==> config.mk <==
export PLATFORM = asap7
export DESIGN_NAME = dram_wr_drain
export DESIGN_NICKNAME = d
export VERILOG_FILES = /design/src/rtl/dram_wr_drain.sv
export SDC_FILE = /design/constraint.sdc
export NUM_CORES = 1
export LEC_CHECK = 0
export ABC_AREA = 1
export BUFFER_PORTS_ARGS = -buffer_cell BUFx2_ASAP7_75t_R
export CAP_MARGIN = 0
export CORE_MARGIN = 1
export CORE_UTILIZATION = 53
export CORNER = TC
export CTS_CLUSTER_DIAMETER = 25
export DETAILED_ROUTE_END_ITERATION = 12
export MAX_ROUTING_LAYER = M5
export PLACE_DENSITY_LB_ADDON = 0.2
export SLEW_MARGIN = 20
export SYNTH_ARGS = -nofsm -noshare
export SYNTH_HDL_FRONTEND = slang
export SYNTH_SLANG_ARGS = --single-unit
==> constraint.sdc <==
# times in ps, capacitances in fF
create_clock -name clk -period 270 [get_ports clk]
set_input_delay 27 -clock clk [delete_from_list [all_inputs] [get_ports clk]]
set_output_delay 27 -clock clk [all_outputs]
set_load 10 [all_outputs]
==> src/rtl/dram_wr_drain.sv <==
`default_nettype none
// ============================================================================
// dram_wr_drain: stages BURST_LEN words popped from the DRAM write buffer, then
// runs a req/ack-granted write burst with an incrementing word address.
// Optional partial-burst flush: define DRAM_WR_DRAIN_FLUSH_EN.
// Revision: 1.0
// ============================================================================
module dram_wr_drain #(
  parameter int WIDTH     = 8,
  parameter int BURST_LEN = 4,
  parameter int ADDR_W    = 16
) (
  input  logic              clk,
  input  logic              rst_b,
  input  logic [WIDTH-1:0]  fifo_dataout,
  input  logic              fifo_empty,
  input  logic              fifo_rd_valid,
  output logic              fifo_rd_en,
  output logic              burst_req,
  input  logic              burst_ack,
  output logic [ADDR_W-1:0] burst_addr,
  output logic [WIDTH-1:0]  wr_data,
  output logic              wr_valid,
  output logic              wr_last,
  output logic              busy
`ifdef DRAM_WR_DRAIN_FLUSH_EN
  ,
  input  logic                           flush,
  output logic [$clog2(BURST_LEN+1)-1:0] burst_len
`endif
);

  localparam int            CW   = $clog2(BURST_LEN + 1);
  localparam logic [CW-1:0] FULL = CW'(BURST_LEN);

  typedef enum logic [1:0] {
    S_COLLECT = 2'd0,
    S_REQ     = 2'd1,
    S_SEND    = 2'd2
  } state_t;

  state_t            state_q, state_d;
  logic [CW-1:0]     cnt_q, cnt_d;
  logic [CW-1:0]     beat_q, beat_d;
  logic              pend_q;
  logic [ADDR_W-1:0] addr_q, addr_d;
  logic              req_q, req_d;
  logic              wv_q, wv_d;
  logic              wl_q, wl_d;
  logic [WIDTH-1:0]  wd_q, wd_d;
  logic [WIDTH-1:0]  stage_q [BURST_LEN];

  logic              stage_we;
  logic [WIDTH-1:0]  beat_word;
  logic [CW:0]       inflight;
  logic              flush_go;
  logic              hold_rd;
  logic              rd_en;

`ifdef DRAM_WR_DRAIN_FLUSH_EN
  assign flush_go  = flush && (cnt_q != '0) && !pend_q;
  assign hold_rd   = flush;
  assign burst_len = req_q ? cnt_q : '0;
`else
  assign flush_go  = 1'b0;
  assign hold_rd   = 1'b0;
`endif

  // A word is only staged when it answers a read issued last cycle.
  assign stage_we = fifo_rd_valid && pend_q && (state_q == S_COLLECT);
  assign inflight = {1'b0, cnt_q} + {{CW{1'b0}}, pend_q};

  always_comb begin
    beat_word = '0;
    for (int i = 0; i < BURST_LEN; i++) begin
      if (beat_q == CW'(i)) beat_word = stage_q[i];
    end
  end

  always_comb begin
    state_d = state_q;
    cnt_d   = cnt_q;
    beat_d  = beat_q;
    addr_d  = addr_q;
    req_d   = req_q;
    wv_d    = 1'b0;
    wl_d    = 1'b0;
    wd_d    = '0;
    rd_en   = 1'b0;
    case (state_q)
      S_COLLECT: begin
        rd_en = !fifo_empty && !hold_rd && (inflight < {1'b0, FULL});
        if (stage_we) cnt_d = cnt_q + CW'(1);
        if (!pend_q && ((cnt_q == FULL) || flush_go)) begin
          state_d = S_REQ;
          req_d   = 1'b1;
        end
      end
      S_REQ: begin
        if (burst_ack) begin
          state_d = S_SEND;
          req_d   = 1'b0;
          wv_d    = 1'b1;
          wd_d    = beat_word;
          wl_d    = (cnt_q == CW'(1));
          beat_d  = CW'(1);
        end
      end
      S_SEND: begin
        // cnt_q holds the burst length for the whole of REQ and SEND.
        if (wl_q) begin
          state_d = S_COLLECT;
          cnt_d   = '0;
          beat_d  = '0;
          addr_d  = addr_q + ADDR_W'(cnt_q);
        end else begin
          wv_d   = 1'b1;
          wd_d   = beat_word;
          wl_d   = (beat_q == cnt_q - CW'(1));
          beat_d = beat_q + CW'(1);
        end
      end
      default: state_d = S_COLLECT;
    endcase
  end

  always_ff @(posedge clk or negedge rst_b) begin
    if (!rst_b) begin
      state_q <= S_COLLECT;
      cnt_q   <= '0;
      beat_q  <= '0;
      pend_q  <= 1'b0;
      addr_q  <= '0;
      req_q   <= 1'b0;
      wv_q    <= 1'b0;
      wl_q    <= 1'b0;
      wd_q    <= '0;
    end else begin
      state_q <= state_d;
      cnt_q   <= cnt_d;
      beat_q  <= beat_d;
      pend_q  <= fifo_rd_en;
      addr_q  <= addr_d;
      req_q   <= req_d;
      wv_q    <= wv_d;
      wl_q    <= wl_d;
      wd_q    <= wd_d;
    end
  end

  always_ff @(posedge clk or negedge rst_b) begin
    if (!rst_b) begin
      for (int i = 0; i < BURST_LEN; i++) stage_q[i] <= '0;
    end else if (stage_we) begin
      for (int i = 0; i < BURST_LEN; i++) begin
        if (cnt_q == CW'(i)) stage_q[i] <= fifo_dataout;
      end
    end
  end

  // Read request is held off while reset is asserted so every output reads 0.
  assign fifo_rd_en = rd_en & rst_b;
  assign burst_req  = req_q;
  assign burst_addr = addr_q;
  assign wr_data    = wd_q;
  assign wr_valid   = wv_q;
  assign wr_last    = wl_q;
  assign busy       = !((state_q == S_COLLECT) && (cnt_q == '0));

endmodule
`default_nettype wire
==> metrics.log, run 1 <==
INFO  metric grt_first_pass_wirelength = about 1.4 mm
INFO  metric die_area = roughly 140 sq um
INFO  metric critPathMaxFanout = 5
INFO  metric r2r_slack = -1 ps
INFO  metric crit_path_max_incr_delay = 75 ps
INFO  metric worst_path_dominant_cell_family = simple AND/OR/NAND/NOR gates
INFO  metric largest_net_degree_at_the_start_of_global_routing = 69
INFO  metric crit_path_slowest_cell = DFFASRHQNx1_ASAP7_75t_R
INFO  metric nNetsFinal = between 500 and 600
INFO  metric postSynth.asyncResetShare = 100%
INFO  metric ir_worst_vdd = around 6 mV
INFO  metric critPathRequiredTime = 315 ps
INFO  metric final.setup.worst_slack = -0.950 ps
INFO  metric cellPowerDensity = ~20,000 nW/um^2
INFO  metric floorplan.initialDensity = roughly 55%
INFO  metric overflow = 0
INFO  metric drcViolationCount = 0
INFO  metric hold_path_depth = 4
INFO  metric skew = approximately 5.9 ps
INFO  metric worst-path-buf-inv = 1
INFO  metric drt-initial-drc-count = 66
INFO  metric gp_congestion = 0.586
INFO  metric ant_nets = 0
INFO  metric antenna-diode-count = 0
INFO  metric final_wl = between 800 and 900 um
INFO  metric post_route_cells_drive_above_1_share = a little under a third
INFO  metric grt_setup_unrepaired = yes
INFO  metric number_of_warnings_printed_during_yosys_synthesis = 1
INFO  metric status = finished, violations left
INFO  metric min_period_over_period = 100%
INFO  metric standard_cell_core_area = about 96 sq um
INFO  metric post_synth_instance_area = approximately 52 sq um
INFO  metric post_place_instance_area = around 60 sq um
INFO  metric critical_path_class = flip-flop to flip-flop
INFO  metric cp_common_cell = NAND2x2_ASAP7_75t_R
INFO  metric rr_startpoint = cnt_q[0]
INFO  metric timing.fmax = roughly 3700 MHz
INFO  metric tritoncts = done
INFO  metric die-width = between 10 and 15 um
INFO  metric clock_pin_slew_reported_for_the_worst_setup_and_hold_paths_after_clock_tree_synthesis = 34 ps
INFO  metric timing_worst_slew_pin_value = between 100 and 150 ps
INFO  metric hold_viol = 0
INFO  metric timing.hold.worst.class = primary input to flip-flop
INFO  metric area_growth = 23.6%
INFO  metric grt_pass1_vias = about 3,100
INFO  metric fp.dieH = 11.9 um
INFO  metric synth_top_flop_cell = DFFASRHQNx1_ASAP7_75t_R
INFO  metric detail_route.vias_per_cell = between 5 and 6
INFO  metric wl_m3 = between 400 and 500 um
INFO  metric fin_crit = roughly 270 ps
INFO  metric num_rows = 36
INFO  metric setup_tns = -1.25 ps
INFO  metric utilization = a little under 70%
INFO  metric cts_inserted_buffers = 9
INFO  metric total_leakage_power = approximately 47 nW
INFO  metric maximum_clock_path_buffer_count = 2
INFO  metric synth_seq_cells = just under 70
INFO  metric synth_cells = roughly 360
INFO  metric htreeDepth = 3
INFO  metric dr.pass1.iters = 2
INFO  metric global_routing_usage_summed_across_all_routing_layers = between 10% and 20%
INFO  metric syn_area_per_cell = around 0.15 sq um
INFO  metric synth_area_leaders = DFFASRHQNx1_ASAP7_75t_R, INVx1_ASAP7_75t_R, NAND2x1_ASAP7_75t_R, NOR2x1_ASAP7_75t_R, AO21x1_ASAP7_75t_R
INFO  metric drv_slew = 0
INFO  metric worst_setup_path_start_kind = flip-flop
INFO  metric crit_arrival = 316 ps
INFO  metric finalSetupViolations = 2
INFO  metric violations_in_the_final_reports = negative setup slack
INFO  metric worst_path_cell_trace = BUFx3 -> NOR2x2 -> NAND2x2 -> NAND2x2 -> NAND3x2 -> NOR3x1 -> XOR2x2
INFO  metric clk-insertion-delay-late = ~63 ps
INFO  metric m4WireLength = roughly 88 um
INFO  metric ioPinCount = 42
INFO  metric wl_m2 = 345 um
INFO  metric regToRegEndpoint = burst_addr[10]
INFO  metric drt-wirelength-per-cell = 1.47 um
INFO  metric cell_taking_the_most_area_after_synthesis = DFFASRHQNx1_ASAP7_75t_R
INFO  metric synth_cell_type_count = 33
INFO  metric synth_top_cell_area_share = 49.2%
INFO  metric clock_tree_root = BUFx2_ASAP7_75t_R
INFO  metric maxSlewHeadroom = 56.8%
INFO  metric rr_worst_depth = 7
INFO  metric cap_viol_max_count = 0
INFO  metric endpoint_kind = flip-flop
INFO  metric worstHoldEndpoint = state_q[0]
INFO  metric synth-seq-area-share = around half
INFO  metric hold_start = burst_ack
INFO  metric maxUsedRoutingLayer = M5
INFO  metric buffer_ports.inserted = 41
INFO  metric detailed_place_hpwl = 649 um
INFO  metric stdcell_area = 64.8 sq um
INFO  metric clock_sink_count = 68
INFO  metric vias = around 3,400
stage by stage:
step / hold WS, ps / power [W] / cells / worst slack, ps
floorplan: 5.84 / 0.000939 / 428 / -4.74
global placement: 56.2 / 0.00103 / 542 / 14.9
detailed placement: 56.8 / 0.00103 / 542 / 9.64
CTS: 1.02 / 0.00127 / 578 / -0.00594
global route: 0.234 / 0.00133 / 589 / -9.08
finish: 2.81 / 0.00128 / 589 / -0.950
worst max path at each step:
stage | startpoint | end | slack (ps) | cells after the start
after global placement | state_q[1] | burst_addr[10] | 15 | 6
final | cnt_q[0] | burst_addr[10] | -1 | 7
after detailed placement | state_q[1] | burst_addr[10] | 10 | 6
after CTS | cnt_q[2] | fifo_rd_en | -0.006 | 4
after floorplan | state_q[0] | stage_q[6] | -5 | 8
after global routing | cnt_q[1] | fifo_rd_en | -9 | 5
what timing repair did:
item,4_1_cts,5_1_grt
setup buffers,8,9
gates resized for setup,12,1
hold endpoints to repair,78,2
hold buffers,12,2
pin swaps,3,10
setup endpoints to repair,2,7
per-layer routing:
metal  track usage [%]  vias up
M1                   -     1349
M2                19.3     1861
M3                14.9      170
M4                2.27       31
M5                2.44        0
M6                   -        0
M7                   -        -
cells by family (layout without fill, tap and decap cells):
family                     Yosys count  after routing  synth area share [%]
buffers and inverters               90            179                  9.60
DFF                                 68             68                  49.2
other                                1             68                0.0834
xor gates and xnor gates            17             17                  5.20
AOI/OAI and AO/OA                   73             73                  14.7
and+or+nand+nor                    111            111                  20.9
adders and majority gates            1              1                 0.389
layout make-up:
type                    instances  area (sq um)
clock buffers                  14          1.49
clock inverters                 2         0.160
fillers                       520          31.2
inverters                      79          3.57
multi-input cells             202          21.9
flip-flops and latches         68          25.8
well taps                      72          2.10
tie cells                      68          2.97
repair buffers                 84          6.87
sequential cells by signal, summed over array words and instances (netlist names), 2 cells and up:
register / flops
stage_q: 32
burst_addr: 16
wr_data: 8
beat_q: 3
cnt_q: 3
state_q: 2
cells in the mapped netlist, types with 3 or more instances:
master                   number
NOR2x1_ASAP7_75t_R           34
NOR3x1_ASAP7_75t_R            3
OA211x2_ASAP7_75t_R           9
DFFASRHQNx1_ASAP7_75t_R      68
NAND2x2_ASAP7_75t_R           6
INVx2_ASAP7_75t_R             4
AND3x1_ASAP7_75t_R           15
NAND2x1_ASAP7_75t_R          34
AND2x2_ASAP7_75t_R            7
OAI21x1_ASAP7_75t_R          17
INVx1_ASAP7_75t_R            75
AOI21x1_ASAP7_75t_R           3
BUFx6f_ASAP7_75t_R            4
XOR2x2_ASAP7_75t_R           16
AO22x1_ASAP7_75t_R            9
NOR2x2_ASAP7_75t_R            3
BUFx3_ASAP7_75t_R             3
AO21x1_ASAP7_75t_R           31
cells in the final DEF (no fill, tap or decap), types with 2 or more instances in the layout:
cell type                synthesis  final
BUFx2_ASAP7_75t_R                2     63
AND3x1_ASAP7_75t_R              15     15
AND4x1_ASAP7_75t_R               2      2
XOR2x2_ASAP7_75t_R              16     16
OA21x2_ASAP7_75t_R               2      2
INVx2_ASAP7_75t_R                4      5
NAND3x2_ASAP7_75t_R              1      2
NOR3x1_ASAP7_75t_R               3      3
NOR2x1_ASAP7_75t_R              34     34
AO22x1_ASAP7_75t_R               9      9
NAND2x1_ASAP7_75t_R             34     31
BUFx3_ASAP7_75t_R                3     26
BUFx10_ASAP7_75t_R               0      2
TIEHIx1_ASAP7_75t_R              1     68
OAI21x1_ASAP7_75t_R             17     17
OA211x2_ASAP7_75t_R              9      9
NAND2x2_ASAP7_75t_R              6      9
BUFx8_ASAP7_75t_R                0      2
INVx1_ASAP7_75t_R               75     73
INVx4_ASAP7_75t_R                0      2
AND2x2_ASAP7_75t_R               7      7
DFFASRHQNx1_ASAP7_75t_R         68     68
AO21x1_ASAP7_75t_R              31     31
NOR2x2_ASAP7_75t_R               3      3
BUFx6f_ASAP7_75t_R               4      5
AOI21x1_ASAP7_75t_R              3      3
where the power goes:
group / internal [W] / switching (W) / total, W
combinational: 0.000263 / 0.000353 / 0.000616
sequential: 0.000404 / 0.0000649 / 0.000469
clock: 0.0000956 / 0.000103 / 0.000198
total: 0.000763 / 0.000520 / 0.00128
worst register-to-register path: stages, from the launching register on:
cell                     delay, ps
DFFASRHQNx1_ASAP7_75t_R         75
BUFx3_ASAP7_75t_R               30
NOR2x2_ASAP7_75t_R              15
NAND2x2_ASAP7_75t_R             18
NAND2x2_ASAP7_75t_R             16
NAND3x2_ASAP7_75t_R             32
NOR3x1_ASAP7_75t_R              29
XOR2x2_ASAP7_75t_R              40
Power figures use the tool's default switching activity.
==> run 2, diff against run 1 <==
--- a/config.mk
+++ b/config.mk
@@ -15,6 +15,7 @@
 export DETAILED_ROUTE_END_ITERATION = 12
 export MAX_ROUTING_LAYER = M5
 export PLACE_DENSITY_LB_ADDON = 0.2
+export RECOVER_POWER = 25
 export SLEW_MARGIN = 20
 export SYNTH_ARGS = -nofsm -noshare
 export SYNTH_HDL_FRONTEND = slang
==> metrics.log, run 2 (synthesis gave the netlist of run 1 again) <==
INFO  metric m4WireLength = between 80 and 90 um
INFO  metric wl_m3 = 410 um
INFO  metric wl_m2 = between 300 and 400 um
INFO  metric die_area = 143 sq um
INFO  metric clock_pin_slew_reported_for_the_worst_setup_and_hold_paths_after_clock_tree_synthesis = between 30 and 40 ps
INFO  metric timing.fmax = around 3700 MHz
INFO  metric antenna-diode-count = 0
INFO  metric cts_inserted_buffers = 9
INFO  metric tritoncts = done
INFO  metric critPathMaxFanout = 5
INFO  metric share_comb_of_total_power = a little under half
INFO  metric critical_path_class = flip-flop to flip-flop
INFO  metric global_routing_usage_summed_across_all_routing_layers = about a tenth
INFO  metric utilization = between 60% and 70%
INFO  metric clock_tree_root = BUFx2_ASAP7_75t_R
INFO  metric hold_start = fifo_dataout[0]
INFO  metric clk-insertion-delay-late = 63 ps
INFO  metric setup.worst_path.start = cnt_q[0]
INFO  metric overflow = 0
INFO  metric crit_arrival = 316 ps
INFO  metric min_period_over_period = 100%
INFO  metric nNetsFinal = between 500 and 600
INFO  metric htreeDepth = 3
INFO  metric rr_worst_depth = 7
INFO  metric fin_crit = ~270 ps
INFO  metric netSwitchingFraction = between 40% and 50%
INFO  metric cellPowerDensity = 19,800 nW/um^2
INFO  metric final_wl = between 800 and 900 um
INFO  metric dr.pass1.iters = 3
INFO  metric area_growth = 23.5%
INFO  metric multi_input_logic_area = approximately 22 sq um
INFO  metric grt_setup_unrepaired = yes
INFO  metric n_fill_cell = 520
INFO  metric drt-initial-drc-count = 73
INFO  metric detailed_place_hpwl = approximately 650 um
INFO  metric ioPinCount = 42
INFO  metric layout_commonest_cell = INVx1_ASAP7_75t_R
INFO  metric largest-register = stage_q
INFO  metric rr_startpoint = cnt_q[0]
INFO  metric stdcell_area = 64.7 sq um
INFO  metric standard_cell_core_area = 96.1 sq um
INFO  metric drt-wirelength-per-cell = around 1.5 um
INFO  metric total_power = 0.00128 W
INFO  metric vias = 3,438
INFO  metric status = finished, violations left
INFO  metric final.setup.worst_slack = -0.440 ps
INFO  metric endpoint_kind = flip-flop
INFO  metric drcViolationCount = 0
INFO  metric power_frac_seq = a little over a third
INFO  metric fp.dieH = roughly 12 um
INFO  metric total_leakage_power = around 46 nW
INFO  metric power.internal = ~0.00076 W
INFO  metric gp_congestion = around 0.6
INFO  metric worstHoldEndpoint = stage_q[8]
INFO  metric drv_slew = 0
INFO  metric detail_route.vias_per_cell = a little under 6
INFO  metric floorplan.initialDensity = 54.6%
INFO  metric place_worst_setup_slack = between 9 and 10 ps
INFO  metric skew = around 6.2 ps
INFO  metric finalSetupViolations = 2
INFO  metric largest_register_ff_count = 32
INFO  metric ir_worst_vdd = between 5 and 6 mV
INFO  metric clkPwrFrac = 15.4%
INFO  metric buffer_ports.inserted = a little over 40
INFO  metric worst_setup_path_start_kind = flip-flop
INFO  metric regToRegEndpoint = burst_addr[10]
INFO  metric setup_tns = -0.599 ps
INFO  metric largest_net_degree_at_the_start_of_global_routing = 69
INFO  metric r2r_slack = -0.4 ps
INFO  metric grt_pass1_vias = just over 3,000
INFO  metric die-width = about 12 um
INFO  metric timing.hold.worst.class = primary input to flip-flop
INFO  metric violations_in_the_final_reports = negative setup slack
INFO  metric clock_sink_count = between 60 and 70
INFO  metric post_route_cells_drive_above_1_share = 30.4%
INFO  metric grt_first_pass_wirelength = between 1 and 1.5 mm
INFO  metric switching_power = approximately 0.00052 W
INFO  metric most-common-layout-cells = INVx1_ASAP7_75t_R, DFFASRHQNx1_ASAP7_75t_R, TIEHIx1_ASAP7_75t_R
INFO  metric critPathRequiredTime = approximately 320 ps
INFO  metric num_rows = 36
INFO  metric ant_nets = 0
INFO  metric timing_worst_slew_pin_value = between 300 and 400 ps
INFO  metric maximum_clock_path_buffer_count = 2
INFO  metric hold_viol = 0
INFO  metric maxSlewHeadroom = ~4.5%
INFO  metric maxUsedRoutingLayer = M5
INFO  metric post_place_instance_area = 60.3 sq um
INFO  metric final-seq-area = roughly 26 sq um
INFO  metric cap_viol_max_count = 0
INFO  metric hold_path_depth = 4
-- run 2: cell types whose count changed in the layout (fill, tap and decap cells not counted) --
cell / delta
BUFx2_ASAP7_75t_R: +1
BUFx6f_ASAP7_75t_R: -1
-- run 2: final cells by class --
cell class | instances | area share, %
Multi-Input combinational cell | 202 | 33.8
Inverter | 79 | 5.52
Clock buffer | 14 | 2.30
Tap cell | 72 | 3.24
Clock inverter | 2 | 0.248
Timing Repair Buffer | 84 | 10.5
Sequential cell | 68 | 39.8
Tie cell | 68 | 4.59
-- run 2: repair_timing --
| action | in CTS | in global routing |
|---|---|---|
| setup buffers | 8 | 9 |
| gates resized for setup | 12 | 1 |
| hold buffers | 12 | 2 |
| setup endpoints to repair | 2 | 7 |
| endpoints found under the hold margin | 78 | 2 |
| pin swaps | 3 | 10 |
-- run 2: metal layers --
metal | up-vias | track usage, %
M2 | 1888 | 19.3
M5 | 0 | 2.44
M4 | 31 | 2.27
M7 | - | -
M1 | 1349 | -
M3 | 170 | 14.9
M6 | 0 | -
-- run 2: stage by stage --
| stage | hold slack, ps | cells |
|---|---|---|
| finish | 2.92 | 589 |
| global route | 0.234 | 589 |
| CTS | 1.02 | 578 |
| detailed placement | 56.8 | 542 |
| global placement | 56.2 | 542 |
| floorplan | 5.84 | 428 |
-- run 2: power groups by stage --
stage / Combinational, W / Sequential (W) / Clock (W)
final: 0.000615 / 0.000470 / 0.000198
after global routing: 0.000644 / 0.000476 / 0.000207
after CTS: 0.000599 / 0.000469 / 0.000200
after detailed placement: 0.000548 / 0.000483 / 0
after global placement: 0.000545 / 0.000480 / 0
after floorplan: 0.000467 / 0.000472 / 0
-- run 2: critical path, stage by stage (launching register included) --
cell                     delay [ps]
DFFASRHQNx1_ASAP7_75t_R          75
BUFx3_ASAP7_75t_R                30
NOR2x2_ASAP7_75t_R               15
NAND2x2_ASAP7_75t_R              17
NAND2x2_ASAP7_75t_R              16
NAND3x2_ASAP7_75t_R              31
NOR3x1_ASAP7_75t_R               28
XOR2x2_ASAP7_75t_R               39
-- run 2: worst max-delay path by stage --
stage / slack [ps] / endpoint / cells after the start
2_1_floorplan: -5 / stage_q[6] / 8
3_3_place_gp: 15 / burst_addr[10] / 6
3_5_place_dp: 10 / burst_addr[10] / 6
4_1_cts: -0.006 / fifo_rd_en / 4
5_1_grt: -9 / fifo_rd_en / 5
6_report: -0.4 / burst_addr[10] / 7
